## config.mk

```make
export PLATFORM = ihp-sg13g2
export DESIGN_NAME = rle_decompressor
export DESIGN_NICKNAME = d
export VERILOG_FILES = /design/src/rtl/rle_decompressor.sv
export SDC_FILE = /design/constraint.sdc
export NUM_CORES = 1
export LEC_CHECK = 0
export BUFFER_PORTS_ARGS = -buffer_cell sg13g2_buf_4
export CAP_MARGIN = 10
export CORE_ASPECT_RATIO = 1.2
export CORE_MARGIN = 20
export CORE_UTILIZATION = 30
export DETAILED_ROUTE_END_ITERATION = 6
export SLEW_MARGIN = 20
export SYNTH_ARGS = -nofsm -noshare
export SYNTH_HDL_FRONTEND = slang
export SYNTH_SLANG_ARGS = --single-unit
export TNS_END_PERCENT = 30
```

## constraint.sdc

```tcl
create_clock -name clk -period 2.1 [get_ports clk]
set_input_delay 0.315 -clock clk [delete_from_list [all_inputs] [get_ports clk]]
set_output_delay 0.315 -clock clk [all_outputs]
set_load 0.02 [all_outputs]
```

## src/rtl/rle_decompressor.sv

```systemverilog
// rle_decompressor: expands (pixel, count) run-length pairs into a raw 8-bit pixel stream.
// Latency: a pair accepted in cycle N gives its first pixel in cycle N+1. A run of L takes L cycles, plus one fetch cycle between runs.
// Backpressure: ready_out is high only while fetching a pair. pixel_valid and pixel_out hold steady until pixel_ready.
//
// Ports:
//   clk, rst                     clock (rising edge), asynchronous active-high reset
//   start                        one-cycle pulse that arms a new frame; honoured only in IDLE
//   data_in/count_in/last_in     run pixel, run length and end-of-frame marker
//   valid_in/ready_out           pair handshake
//   pixel_out/pixel_valid/pixel_ready   expanded pixel stream handshake
//   done                         one-cycle end-of-frame pulse
//   pixel_count/pair_count       per-frame statistics; they hold until the next start
//   err                          sticky error flag
// Optional feature macro: RLE_DEC_ERR_CHECK_EN enables err.
//   err is set by a zero-count pair, by a run overrun, or by a last_in frame that is short.
//   When the macro is absent, err is tied low.
module rle_decompressor #(
  parameter int MAX_PIXELS = 1024
) (
  input  logic        clk,
  input  logic        rst,
  input  logic        start,
  input  logic [7:0]  data_in,
  input  logic [7:0]  count_in,
  input  logic        last_in,
  input  logic        valid_in,
  output logic        ready_out,
  output logic [7:0]  pixel_out,
  output logic        pixel_valid,
  input  logic        pixel_ready,
  output logic        done,
  output logic [15:0] pixel_count,
  output logic [15:0] pair_count,
  output logic        err
);

  localparam logic [15:0] MAX16 = 16'(MAX_PIXELS);

  typedef enum logic [1:0] {
    S_IDLE   = 2'd0,
    S_FETCH  = 2'd1,
    S_EMIT   = 2'd2,
    S_FINISH = 2'd3
  } state_t;

  state_t      r_state;
  state_t      w_next;
  logic [7:0]  r_pixel;
  logic [7:0]  r_remaining;
  logic        r_last;
  logic [15:0] r_pixel_count;
  logic [15:0] r_pair_count;

  logic        w_accept;
  logic        w_xfer;
  logic [15:0] w_pc_inc;
  logic        w_hit_max;
  logic        w_run_end;

  assign w_accept  = (r_state == S_FETCH) & valid_in;
  assign w_xfer    = (r_state == S_EMIT) & pixel_ready;
  assign w_pc_inc  = r_pixel_count + 16'd1;
  // The beat now transferring is the last pixel this frame may carry.
  assign w_hit_max = (w_pc_inc == MAX16);
  // The beat now transferring is the final pixel of the current run.
  assign w_run_end = (r_remaining == 8'd1);

  always_ff @(posedge clk or posedge rst) begin
    if (rst) begin
      r_state <= S_IDLE;
    end else begin
      r_state <= w_next;
    end
  end

  always_comb begin
    w_next      = r_state;
    ready_out   = 1'b0;
    pixel_valid = 1'b0;
    done        = 1'b0;
    case (r_state)
      S_IDLE: begin
        if (start) w_next = S_FETCH;
      end
      S_FETCH: begin
        ready_out = 1'b1;
        if (w_accept) begin
          if (count_in != 8'd0) w_next = S_EMIT;
          else if (last_in)     w_next = S_FINISH;
        end
      end
      S_EMIT: begin
        pixel_valid = 1'b1;
        // Reaching MAX_PIXELS ends the frame even mid-run; the rest of the run is dropped.
        if (w_xfer) begin
          if (w_hit_max || (w_run_end && r_last)) w_next = S_FINISH;
          else if (w_run_end)                     w_next = S_FETCH;
        end
      end
      S_FINISH: begin
        done   = 1'b1;
        w_next = S_IDLE;
      end
      default: w_next = S_IDLE;
    endcase
  end

  always_ff @(posedge clk or posedge rst) begin
    if (rst) begin
      r_pixel       <= 8'd0;
      r_remaining   <= 8'd0;
      r_last        <= 1'b0;
      r_pixel_count <= 16'd0;
      r_pair_count  <= 16'd0;
    end else begin
      if ((r_state == S_IDLE) && start) begin
        r_pixel_count <= 16'd0;
        r_pair_count  <= 16'd0;
      end
      if (w_accept) begin
        r_pixel      <= data_in;
        r_remaining  <= count_in;
        r_last       <= last_in;
        r_pair_count <= r_pair_count + 16'd1;
      end
      if (w_xfer) begin
        r_remaining   <= r_remaining - 8'd1;
        r_pixel_count <= w_pc_inc;
      end
    end
  end

  assign pixel_out   = r_pixel;
  assign pixel_count = r_pixel_count;
  assign pair_count  = r_pair_count;

`ifdef RLE_DEC_ERR_CHECK_EN
  logic r_err;
  logic w_err_set;

  // Error sources, in order:
  //   1. a zero-count pair;
  //   2. MAX_PIXELS is reached while the run still has pixels left;
  //   3. a run flagged last ends before MAX_PIXELS.
  // A zero-count last pair is already covered by source 1.
  assign w_err_set = (w_accept && (count_in == 8'd0))
                   | (w_xfer && w_hit_max && !w_run_end)
                   | (w_xfer && w_run_end && r_last && !w_hit_max);

  always_ff @(posedge clk or posedge rst) begin
    if (rst) begin
      r_err <= 1'b0;
    end else if ((r_state == S_IDLE) && start) begin
      r_err <= 1'b0;
    end else if (w_err_set) begin
      r_err <= 1'b1;
    end
  end

  assign err = r_err;
`else
  assign err = 1'b0;
`endif

endmodule
```

After elaboration in Yosys (flattened, before gate mapping)
Index checks and enable logic that the tools add are counted.
{ "word_totals": {"output_inout_bits": 44, "register_bits": 51, "input_bits": 22} }
{ "classes": {"add_sub_neg": 3, "n_reduce_logical": 9, "bitwise": 2, "n_eq_ne": 10, "muxes": 16} }
{ "ops": {"columns": ["operator", "count"], "rows": [
  ["$mux W16", 3],
  ["$add A16 B1 Y16 const B", 2],
  ["$eq A16 B11 Y1 const B", 1],
  ["$mux W8", 2],
  ["$mux W2", 7],
  ["$eq A8 B1 Y1 const B", 1],
  ["$pmux W2 S4", 1],
  ["$reduce_bool A8 Y1", 1],
  ["$sub A8 B1 Y8 const B", 1],
  ["$ne A2 B2 Y1 const B", 3],
  ["$ne A3 B2 Y1 const B", 2],
  ["$reduce_bool A2 Y1", 3],
  ["$reduce_and A5 Y1", 1],
  ["$eq A2 B2 Y1 const B", 2],
  ["$mux W1", 3],
  ["$and A1 B1 Y1", 2],
  ["$eq A2 B1 Y1 const B", 1],
  ["$logic_and A1 B1 Y1", 2],
  ["$logic_not A2 Y1", 1],
  ["$logic_or A1 B1 Y1", 1]
]} }

Logic depth before layout (Yosys ltp)
Gate-level depths: netlist of run 1.
{ "depth": {"depth_word": 6, "mapped_depth": 7, "ltp_nobuf": 5} }

Least setup slack after synthesis of run 1
Ideal clock, no wire load.
{ "synth_path": {"kind": "reg-to-reg", "from": "register r_pair_count[1] (netlist: pair_count[1])", "to": "register r_pair_count[15] (netlist: pair_count[15])", "path_buffers": 0, "t_arrival_ns": 1.214, "setup_slack_ns": 0.764, "path_stages_with_launch": 6, "required_ns": 1.978, "path_cell_list": "dfrbpq_1 > nand4_1 > nor4_2 > nand4_1 > a21o_1 > mux2_1"} }
{ "synth_between": {"elab_chain_cells": 2} }
{ "synth_rtl": {"columns": ["element", "line", "rtl"], "rows": [
  ["from (decl)", "52", "logic [15:0] r_pair_count;"],
  ["from (signal assigned)", "124", "r_pair_count <= r_pair_count + 16'd1;"],
  ["$add A16 B1 Y16", "124", null],
  ["$mux W16", "120", "if (w_accept) begin"]
]} }
No other way between the ends.
A chain may end at the register's enable or synchronous reset.

Worst setup path after layout of run 1
{ "layout_path": {"from": "register r_pixel_count[0] (netlist: pixel_count[0])", "to": "register r_pixel_count[12] (netlist: pixel_count[12])"} }
{ "layout_between": {"elab_chain_cells": 2} }
{ "layout_rtl": {"columns": ["element", "line", "rtl"], "rows": [
  ["from (decl)", "51", "logic [15:0] r_pixel_count;"],
  ["from (signal assigned)", "128", "r_pixel_count <= w_pc_inc;"],
  ["$add A16 B1 Y16", "62", "assign w_pc_inc = r_pixel_count + 16'd1;"],
  ["$mux W16", "126", "if (w_xfer) begin"]
]} }
No other way between the ends.

==> run metrics, run 1 <==
outcome complete, no violations; register area share after synthesis 0.520; setup TNS 0 ps; Metal3 WL 4260 um; buffer depth of the longest clock path 2; cell area after layout 5960 sq um; Post-Syn Instances 297; flops & latches, synth 51; fill count 975; Required @ worst endpoint between 2000 and 2500 ps; number of global-route vias before repair 2407; max-fanout violation count 0; Maximum Capacitance Violations 0; Unique masters post-synth 28; register area 2500 sq um; largest net degree at the start of global routing 9; crit end category register; worst min path class in2reg; die area around 28000 sq um; CTS tree done; Die Y-Extent 179 um; Tcrit/Tclk final 0.739; Hold-fix buffers, CTS 0; Top Ports 66; initial antenna violation count 0; Fin. Hold Viols 0; Layout area overhead 24.0%; final critical-path required period 1550 ps; vias ~2400; simple-gate share of the synthesized area 0.227; clock buffer count from CTS 9; Tap Cells 0; detailed placement HPWL between 7000 and 8000 um; PnR worst setup slack 547 ps; final net count 403; area of the multi-input gates 2120 sq um; initial DRC count 102; FP Rows 35; Slew HR 0.761; syn nets 319; Max Slew Vio Count 0; Clock Latency Late Sink 230 ps; number of setup buffers added after CTS 0; Syn Std Cell Area a little under 5000 sq um; worst slack, placed between 600 and 700 ps; post-CTS sizing 0; Core ar. 15200 sq um; post-synthesis compound-gate area fraction 0.160; Power, Total ~0.0028 W; global-route wire length before repair 15800 um; share of layout cells above drive strength 1 0.195; most used flip-flop cell after synthesis dfrbpq_1; main combinational cell family by area after synthesis simple AND/OR/NAND/NOR gates; Port-buffer cells 64; commonest non-fill, non-tap cell in the layout buf_4; Worst Max-Slew Pin Slew 600 ps; clock-pin transition on the worst setup and hold timing paths ~50 ps; grt ovf 0; drt pass-1 iters 4; drt drc 0; Clock Root Buffer buf_4; crit path max fanout 8; H-tree depth 3; Die W 156 um; Starting Density 0.315; final antenna-violating net count 0; vias per std cell 6.16; clk sinks 51; proportion of synthesized area in mux cells 0.0453; Ant. Diodes 0; CP startpoint kind register; Post-DP Area 5800 sq um; Max VDD drop 0.00371 V; RSZ-0062 raised after global routing false; final WL 10100 um; static leakage 610 nW; Total GRT Usage 0.0503; Max Clock Skew 5.64 ps; Worst EP arrival 1670 ps; commonest non-fill, non-tap cells in the layout buf_4 (73), dfrbpq_1 (51), o21ai_1 (46); critical path class reg2reg; Metal4 wire len roughly 150 um; xor/xnor cell area share of the yosys netlist 0.00906; Syn. warnings 1; fmax 644 MHz; syn_area_per_cell 16.2 sq um; Pwr Density 476 nW/um^2; Final Setup Violations 0; RePlAce Congestion 0.503; wl on Metal2 approximately 5600 um; routed len/inst between 20 and 30 um
[power by group]
part | switching (W) | internal, W | total (W)
sequential | 0.000119 | 0.00160 | 0.00172
clock | 0.000217 | 0.000165 | 0.000383
combinational | 0.000383 | 0.000354 | 0.000737
[worst paths after layout]
path                                       startpoint  slack [ps]                           to  depth (start not counted)
max                        pixel_count[0]$_DFFE_PP0P_         550  pixel_count[12]$_DFFE_PP0P_                          5
min                                        data_in[3]         270     pixel_out[3]$_DFFE_PP0P_                          2
max reg2reg                pixel_count[0]$_DFFE_PP0P_         550  pixel_count[12]$_DFFE_PP0P_                          5
min reg2reg                r_remaining[5]$_DFFE_PP0P_         300   r_remaining[5]$_DFFE_PP0P_                          2
max in group asynchronous                         rst        1180   pair_count[11]$_DFFE_PP0P_                          4
min in group asynchronous                         rst         350   r_remaining[3]$_DFFE_PP0P_                          2
[state kept, by name, summed over array words and instances, names as in the netlist]
signal       count
r_remaining      8
pair_count      16
pixel_count     16
pixel_out        8
r_last           1
r_state          2
[cells by family (layout without fill, tap and decap cells)]
| group | after synthesis | after routing |
|---|---|---|
| AND/OR/NAND/NOR | 122 | 122 |
| AO/OA/AOI/OAI | 80 | 80 |
| flip-flops | 51 | 51 |
| buffers and inverters | 28 | 115 |
| multiplexers | 12 | 12 |
| XOR/XNOR | 3 | 3 |
| other | 1 | 1 |
[worst max-delay path: stages, from the launching register on]
cell and delay (ps):
dfrbpq_1 260, nand3_1 170, nor4_1 540, nand3_1 220, a21o_1 160, a21o_1 110
[Yosys cell counts (2+ instances only)]
| cell | n | area (sq um) |
|---|---|---|
| nand4_1 | 9 | 98.0 |
| nand2_1 | 28 | 203 |
| mux2_1 | 12 | 218 |
| nand2b_1 | 3 | 27.2 |
| nor3_1 | 10 | 90.7 |
| nand3_1 | 22 | 200 |
| nor2_1 | 23 | 167 |
| and3_1 | 3 | 38.1 |
| a22oi_1 | 4 | 43.4 |
| xor2_1 | 2 | 29.0 |
| buf_1 | 14 | 102 |
| a21oi_1 | 20 | 181 |
| a21o_1 | 9 | 114 |
| nor4_1 | 5 | 54.4 |
| inv_1 | 14 | 76.2 |
| dfrbpq_1 | 51 | 2500 |
| and2_1 | 7 | 63.5 |
| nor2b_1 | 4 | 36.3 |
| o21ai_1 | 46 | 417 |
| nand3b_1 | 3 | 38.1 |
[layer usage]
| layer | GRT usage | vias to the layer above | part of all wire |
|---|---|---|---|
| Metal3 | 0.0758 | 37 | 0.42 |
| Metal4 | 0 | 0 | 0.015 |
| Metal1 | - | 1257 | - |
| Metal2 | 0.132 | 1070 | 0.56 |
| Metal5 | 0 | - | 0 |
[metrics by stage]
stage / utilization / hold WS, ps / std cells
floorplan: - / 268 / 297
global placement: 0.380 / 287 / 370
detailed placement: 0.380 / 287 / 370
CTS: 0.391 / 254 / 384
global route: 0.391 / 238 / 384
finish: 0.391 / 270 / 384
[cell type report]
class / count / area share
flip-flops and latches: 51 / 0.419
multi-input cells: 217 / 0.356
repair buffers: 87 / 0.184
clock buffers: 9 / 0.0219
inverters: 14 / 0.0128
clock inverters: 5 / 0.00457
tie cells: 1 / 0.00122
Power figures use the tool's default switching activity.
==> inputs of run 2 (changes only) <==
==> constraint.sdc (replaced) <==
create_clock -name clk -period 1.4 [get_ports clk]
set_input_delay 0.21 -clock clk [delete_from_list [all_inputs] [get_ports clk]]
set_output_delay 0.21 -clock clk [all_outputs]
set_load 0.02 [all_outputs]
==> run 2 against run 1 <==
  * Routed wire length up 0.71%
  * Global-route usage about the same
  * Critical endpoint is now pair_count[10]$_DFFE_PP0P_
  * Clock power up 51%
  * Die area unchanged
  * Maximum frequency up 20%
  * Via count up 2.3%
  * Highest routed layer unchanged
  * First-iteration DRC count up 68%
  * Combinational power up 59%
  * Flip-flop and latch count unchanged
  * Worst hold slack worse by 110 ps
==> run metrics, run 2 (synthesis results as in run 1) <==
Worst EP arrival 1400 ps (was 1670 ps); Hold WS 162 ps (was 270 ps); R2R depth 6 (was 5); critical path class reg2reg (unchanged); vias 2418 (was 2364); Layout area overhead 26.2% (was 24.0%); placed cells 382 (was 370); max incr delay on CP 260 ps (was 540 ps); critical-path cell list nand4_1 -> buf_1 -> nor2_1 -> nand3_1 -> or3_1 -> nand3_1 (was nand3_1 -> nor4_1 -> nand3_1 -> a21o_1 -> a21o_1); Tap Cells 0 (unchanged); Finished Layout Cells 396 (was 384); share of layout cells above drive strength 1 0.199 (was 0.195); Maximum Capacitance Violations 0 (unchanged); crit path max fanout 6 (was 8); number of global-route vias before repair 2347 (was 2407); FP Rows 35 (unchanged); Metal3 WL 4340 um (was 4260 um); RePlAce Congestion 0.503 (about the same); detailed placement HPWL 8140 um (was 7960 um); largest net degree at the start of global routing 9 (unchanged); Port-buffer cells 64 (unchanged); wl on Metal2 5500 um (was 5640 um); crit end category register (unchanged); Top Ports 66 (unchanged); clock buffer count from CTS 9 (unchanged); static leakage 608 nW (was 610 nW); Core ar. 15200 sq um (unchanged); Power, Total 0.00430 W (was 0.00284 W); number of setup buffers added after CTS 0 (unchanged); initial antenna violation count 0 (unchanged); commonest non-fill, non-tap cells in the layout buf_4 (73), dfrbpq_1 (51), o21ai_1 (46) (unchanged); RSZ-0062 raised after global routing false (unchanged); Clock Root Buffer buf_4 (unchanged); Final Setup Violations 0 (unchanged); Total GRT Usage 0.0499 (was 0.0503); Tcrit/Tclk final 0.922 (was 0.739); Max VDD drop 0.00737 V (was 0.00371 V); drt drc 0 (unchanged); buffer depth of the longest clock path 2 (unchanged); Metal4 wire len 295 um (was 154 um); Max Clock Skew 4.86 ps (was 5.64 ps); final antenna-violating net count 0 (unchanged); grt ovf 0 (unchanged); Worst Hold Path Cells 2 (unchanged); CP startpoint kind register (unchanged); Pwr Density 710 nW/um^2 (was 476 nW/um^2); Die W 156 um (unchanged); worst min path class in2reg (unchanged); routed len/inst 25.6 um (was 26.2 um); clock-pin transition on the worst setup and hold timing paths 50 ps (about the same); PnR worst setup slack 109 ps (was 547 ps); worst slack, placed 124 ps (was 607 ps); Ant. Diodes 0 (unchanged); Worst Max-Slew Pin Slew 253 ps (was 600 ps); Clock Latency Late Sink 230 ps (about the same); cell mode on critical path nand3_1; setup TNS 0 ps (unchanged); Required @ worst endpoint 1510 ps (was 2220 ps); final WL 10100 um (about the same); die area 27800 sq um (unchanged); CP max stage cell dfrbpq_1 (was nor4_1); Fin. Hold Viols 0 (unchanged); drt pass-1 iters 4 (unchanged); Hold-fix buffers, CTS 0 (unchanged); Die Y-Extent 179 um (unchanged); Slew HR 0.899 (was 0.761); fmax 775 MHz (was 644 MHz); final critical-path required period 1290 ps (was 1550 ps); Max Slew Vio Count 0 (unchanged); Starting Density 0.315 (unchanged); fill count 953 (was 975); outcome complete, no violations (unchanged); global-route wire length before repair 15600 um (was 15800 um); vias per std cell 6.11 (was 6.16); commonest non-fill, non-tap cell in the layout buf_4 (unchanged); initial DRC count 171 (was 102); CTS tree done (unchanged); H-tree depth 3 (unchanged); max-fanout violation count 0 (unchanged); final net count 415 (was 403); clk sinks 51 (unchanged)
run 2: cell types whose count changed in the layout (fill, tap and decap cells not counted):
cell   delta
buf_2     +3
buf_8     +1
buf_1     +8
run 2: metal layers:
layer   vias to the layer above  track usage  part of all wire
Metal1                     1284            -                 -
Metal2                     1073        0.130              0.54
Metal3                       61       0.0761              0.43
Metal4                        0     0.000670             0.029
Metal5                        -            0                 0
run 2: worst paths after layout:
| path | start | to | slack (ps) |
|---|---|---|---|
| setup / recovery | pair_count[1]$_DFFE_PP0P_ | pair_count[10]$_DFFE_PP0P_ | 110 |
| hold / removal | data_in[6] | pixel_out[6]$_DFFE_PP0P_ | 160 |
| setup reg to reg | pair_count[1]$_DFFE_PP0P_ | pair_count[10]$_DFFE_PP0P_ | 110 |
| hold reg to reg | r_remaining[5]$_DFFE_PP0P_ | r_remaining[5]$_DFFE_PP0P_ | 310 |
| max in group asynchronous | rst | pair_count[1]$_DFFE_PP0P_ | 670 |
| min in group asynchronous | rst | r_remaining[0]$_DFFE_PP0P_ | 310 |
run 2: critical path: cells and delay by family, from the launching register on:
family,cells,cell delay [ps]
flops,1,260
buf+inv,1,160
simple gates,5,760
run 2: power by group:
group | total [W] | switching, W | internal, W
sequential | 0.00255 | 0.000157 | 0.00240
clock | 0.000580 | 0.000331 | 0.000248
combinational | 0.00117 | 0.000608 | 0.000561
total | 0.00430 | 0.00110 | 0.00321
run 2: what timing repair did:
item / 4_1_cts / 5_1_grt
hold endpoints to repair: 0 / 0
endpoints found under the setup margin: 0 / 1
resized for setup: 0 / 0
run 2: cell type report:
type,count,area (sq um),area share
Sequential cell,51,2500,0.412
Clock buffer,9,131,0.0215
Inverter,14,76.2,0.0126
Clock inverter,5,27.2,0.00449
Tie cell,1,7.26,0.00120
Multi-Input combinational cell,217,2120,0.350
Timing Repair Buffer,99,1200,0.199
run 2: per-stage QoR:
step	area, sq um	util
4_1_cts	6070	0.398
3_3_place_gp	5910	0.388
3_5_place_dp	5910	0.388
6_report	6070	0.398
2_1_floorplan	4800	-
5_1_grt	6070	0.398
==> inputs of run 3 (changes only) <==
--- a/config.mk
+++ b/config.mk
@@ -5,6 +5,7 @@
 export SDC_FILE = /design/constraint.sdc
 export NUM_CORES = 1
 export LEC_CHECK = 0
+export ABC_AREA = 1
 export BUFFER_PORTS_ARGS = -buffer_cell sg13g2_buf_4
 export CAP_MARGIN = 10
 export CORE_ASPECT_RATIO = 1.2
==> run 3 against run 2 <==
  * The flow now finishes with violations (setup timing)
  * Area after synthesis decreased by 0.57%
  * First-iteration DRC count decreased by 38%
  * Maximum frequency decreased by 21%
  * Clock-buffer cell count increased by 1
  * Utilization increased by 2.3 points
  * Sequential power increased by 2%
  * Die area decreased by 0.43%
  * Total power increased by 4.7%
  * Routed wire length decreased by 1.6%
  * Combinational power increased by 12%
  * Critical endpoint is now r_state[0]$_DFFE_PP0P_
  * Largest cell class unchanged
  * Highest routed layer unchanged
==> run metrics, run 3 <==
detailed placement HPWL 8000 um (was 8140 um); global-route wire length before repair 15500 um (was 15600 um); max incr delay on CP 210 ps (was 260 ps); worst min path class in2reg (unchanged); Slew HR 0.907 (was 0.899); Power, Total 0.00451 W (was 0.00430 W); RSZ-0062 raised after global routing true (was false); Required @ worst endpoint 1530 ps (was 1510 ps); Syn Std Cell Area 4780 sq um (was 4800 sq um); drt drc 0 (unchanged); vias 2463 (was 2418); clk sinks 51 (unchanged); worst r2r src pixel_count[0]$_DFFE_PP0P_ (was pair_count[1]$_DFFE_PP0P_); Starting Density 0.315 (about the same); Max VDD drop 0.00678 V (was 0.00737 V); reg-to-reg slack, setup -230 ps (was 110 ps); crit path max fanout 3 (was 6); cell mode on critical path nand2_2 (was nand3_1); Tap Cells 0 (unchanged); Layout area overhead 33.7% (was 26.2%); Yosys top cell by area dfrbpq_1 (unchanged); syn_area_per_cell 15.1 sq um (was 16.2 sq um); clock buffer count from CTS 9 (unchanged); switching pwr 0.00120 W (was 0.00110 W); clock-pin transition on the worst setup and hold timing paths 60 ps (was 50 ps); Flop pwr share 0.578 (was 0.594); Fin. Hold Viols 0 (unchanged); crit end category register (unchanged); vias per std cell 5.40 (was 6.11); Final Setup Violations 6 (was 0); flops & latches, synth 51 (unchanged); share of layout cells above drive strength 1 0.276 (was 0.199); H-tree depth 3 (unchanged); initial DRC count 106 (was 171); final critical-path required period 1630 ps (was 1290 ps); Die Y-Extent 178 um (was 179 um); Ant. Diodes 0 (unchanged); Unique masters post-synth 24 (was 28); FP Rows 35 (unchanged); top-area cell type share of the netlist area 0.523 (was 0.520); fmax 613 MHz (was 775 MHz); Top Ports 66 (unchanged); final antenna-violating net count 0 (unchanged); Clock Root Buffer buf_4 (unchanged); Tcrit/Tclk final 1.16 (was 0.922); crit path from pixel_count[0]$_DFFE_PP0P_ (was pair_count[1]$_DFFE_PP0P_); min-delay src last_in (was data_in[6]); placed cells 439 (was 382); CP startpoint kind register (unchanged); Post-Syn Instances 317 (was 297); drt pass-1 iters 4 (unchanged); most used flip-flop cell after synthesis dfrbpq_1 (unchanged); outcome finished, violations left (was complete, no violations); worst slack, placed -189 ps (was 124 ps); Clock Latency Late Sink 250 ps (was 230 ps); Hold WS 147 ps (was 162 ps); commonest non-fill, non-tap cells in the layout buf_4 (74), buf_1 (63), inv_1 (52) (was buf_4 (73), dfrbpq_1 (51), o21ai_1 (46)); CTS tree done (unchanged); Maximum Capacitance Violations 0 (unchanged); Port-buffer cells 64 (unchanged); Worst Max-Slew Pin Slew 232 ps (was 253 ps); RePlAce Congestion 0.509 (was 0.503); initial antenna violation count 0 (unchanged); register area share after synthesis 0.523 (was 0.520); CP max stage cell dfrbpq_2 (was dfrbpq_1); failing checks setup timing; FF-to-FF End r_state[0]$_DFFE_PP0P_ (was pair_count[10]$_DFFE_PP0P_); count leader, synth inv_1 (was dfrbpq_1); R2R depth 16 (was 6); final WL 9970 um (was 10100 um); static leakage 580 nW (was 608 nW); Total GRT Usage 0.0504 (was 0.0499); Pwr Density 706 nW/um^2 (was 710 nW/um^2); grt ovf 0 (unchanged); largest cells by area after synthesis dfrbpq_1 (52%), nand2_1 (7.1%), o21ai_1 (7.0%) (was dfrbpq_1 (52%), o21ai_1 (8.7%), mux2_1 (4.5%)); number of global-route vias before repair 2479 (was 2347); Worst Hold Path EP r_last$_DFFE_PP0P_ (was pixel_out[6]$_DFFE_PP0P_); largest net degree at the start of global routing 9 (unchanged); critical-path cell list nand2_2 -> nor3_2 -> nand3_1 -> nor3_2 -> nand3_1 -> nor3_2 -> nand3_1 -> nand2_1 -> nand2_2 -> nor2_2 -> nand2_2 -> nand2_2 -> nand2_2 -> nand2_2 -> nand3_1 -> nand2_1 (was nand4_1 -> buf_1 -> nor2_1 -> nand3_1 -> or3_1 -> nand3_1); buffer depth of the longest clock path 2 (unchanged); Finished Layout Cells 456 (was 396); die area 27700 sq um (was 27800 sq um); Max Clock Skew 8.99 ps (was 4.86 ps); combinational power share 0.290 (was 0.272); max-fanout violation count 0 (unchanged); Switching Share 0.266 (was 0.255); critical path class reg2reg (unchanged); Max Slew Vio Count 0 (unchanged); Internal Power 0.00331 W (was 0.00321 W); Die W 155 um (was 156 um); Syn. warnings 1 (unchanged); syn nets 339 (was 319); Worst Hold Path Cells 3 (was 2); Core ar. 15200 sq um (about the same); top post-synthesis cells by count inv_1 (52), dfrbpq_1 (51), nand2_1 (47) (was dfrbpq_1 (51), o21ai_1 (46), nand2_1 (28)); Worst EP arrival 1770 ps (was 1400 ps); routed len/inst 21.9 um (was 25.6 um); Clk pwr share 0.133 (was 0.135); final net count 474 (was 415); PnR worst setup slack -231 ps (was 109 ps); commonest non-fill, non-tap cell in the layout buf_4 (unchanged)
==> run 3: changes by cell type in the layout (fill, tap and decap cells not counted), moves of 9 or more <==
cell	before	now
buf_1	31	63
inv_1	19	52
inv_2	0	9
nand2_1	28	42
nand2_2	0	15
nor2_1	23	10
nor2_2	0	10
o21ai_1	46	37
==> run 3: final cells by class <==
cell class	count	area, sq um
inverters	56	321
tie cells	1	7.26
clock inverters	5	27.2
flip-flops and latches	51	2510
multi-input cells	201	1940
clock buffers	10	138
fillers	974	8790
repair buffers	132	1440
==> run 3: stage by stage <==
| stage | utilization | TNS (ps) | cell area, sq um |
|---|---|---|---|
| floorplan | - | -609 | 4790 |
| global placement | 0.406 | -394 | 6160 |
| detailed placement | 0.406 | -624 | 6160 |
| CTS | 0.417 | -746 | 6330 |
| global route | 0.421 | -1970 | 6390 |
| finish | 0.421 | -651 | 6390 |
==> run 3: power groups by stage <==
stage          Sequential (W)  Combinational [W]  Clock (W)
5_1_grt               0.00263            0.00144   0.000670
6_report              0.00260            0.00131   0.000598
3_5_place_dp          0.00263            0.00132          0
4_1_cts               0.00261            0.00132   0.000622
3_3_place_gp          0.00263            0.00129          0
2_1_floorplan         0.00273           0.000601          0
==> run 3: how the worst max path moves through the flow <==
| stage | end | slack [ps] | cells after the start |
|---|---|---|---|
| after global placement | r_state[0]$_DFFE_PP0P_ | -120 | 15 |
| after detailed placement | r_state[0]$_DFFE_PP0P_ | -190 | 16 |
| after global routing | r_state[0]$_DFFE_PP0P_ | -370 | 16 |
| after floorplan | r_state[0]$_DFFE_PP0P_ | -190 | 15 |
| after CTS | r_state[0]$_DFFE_PP0P_ | -220 | 16 |
| final | r_state[0]$_DFFE_PP0P_ | -230 | 16 |
==> run 3: repair_timing <==
action	4_1_cts	5_1_grt
hold buffers	0	0
setup endpoints to repair	8	11
pin swaps	3	2
resized for setup	1	13
setup buffers	0	2
==> run 3: worst max-delay path: cells and delay by family (launching register included) <==
kind,cells,cell delay (ps)
flip-flops,1,210
AND/OR/NAND/NOR,16,1320
==> run 3: metal layers <==
| metal | share of wire | track usage | wire length [um] |
|---|---|---|---|
| Metal5 | 0 | 0 | 0 |
| Metal4 | 0.011 | 0 | 106 |
| Metal3 | 0.43 | 0.0773 | 4330 |
| Metal2 | 0.55 | 0.131 | 5530 |
==> run 3: kinds of logic (layout without fill, tap and decap cells) <==
kind of cell / Yosys count / after routing / synth area share
buf+inv: 64 / 203 / 0.0775
compound gates: 61 / 61 / 0.120
simple gates: 129 / 129 / 0.239
mux: 8 / 8 / 0.0304
flops: 51 / 51 / 0.523
other cells: 1 / 1 / 0.00152
xor+xnor: 3 / 3 / 0.00912
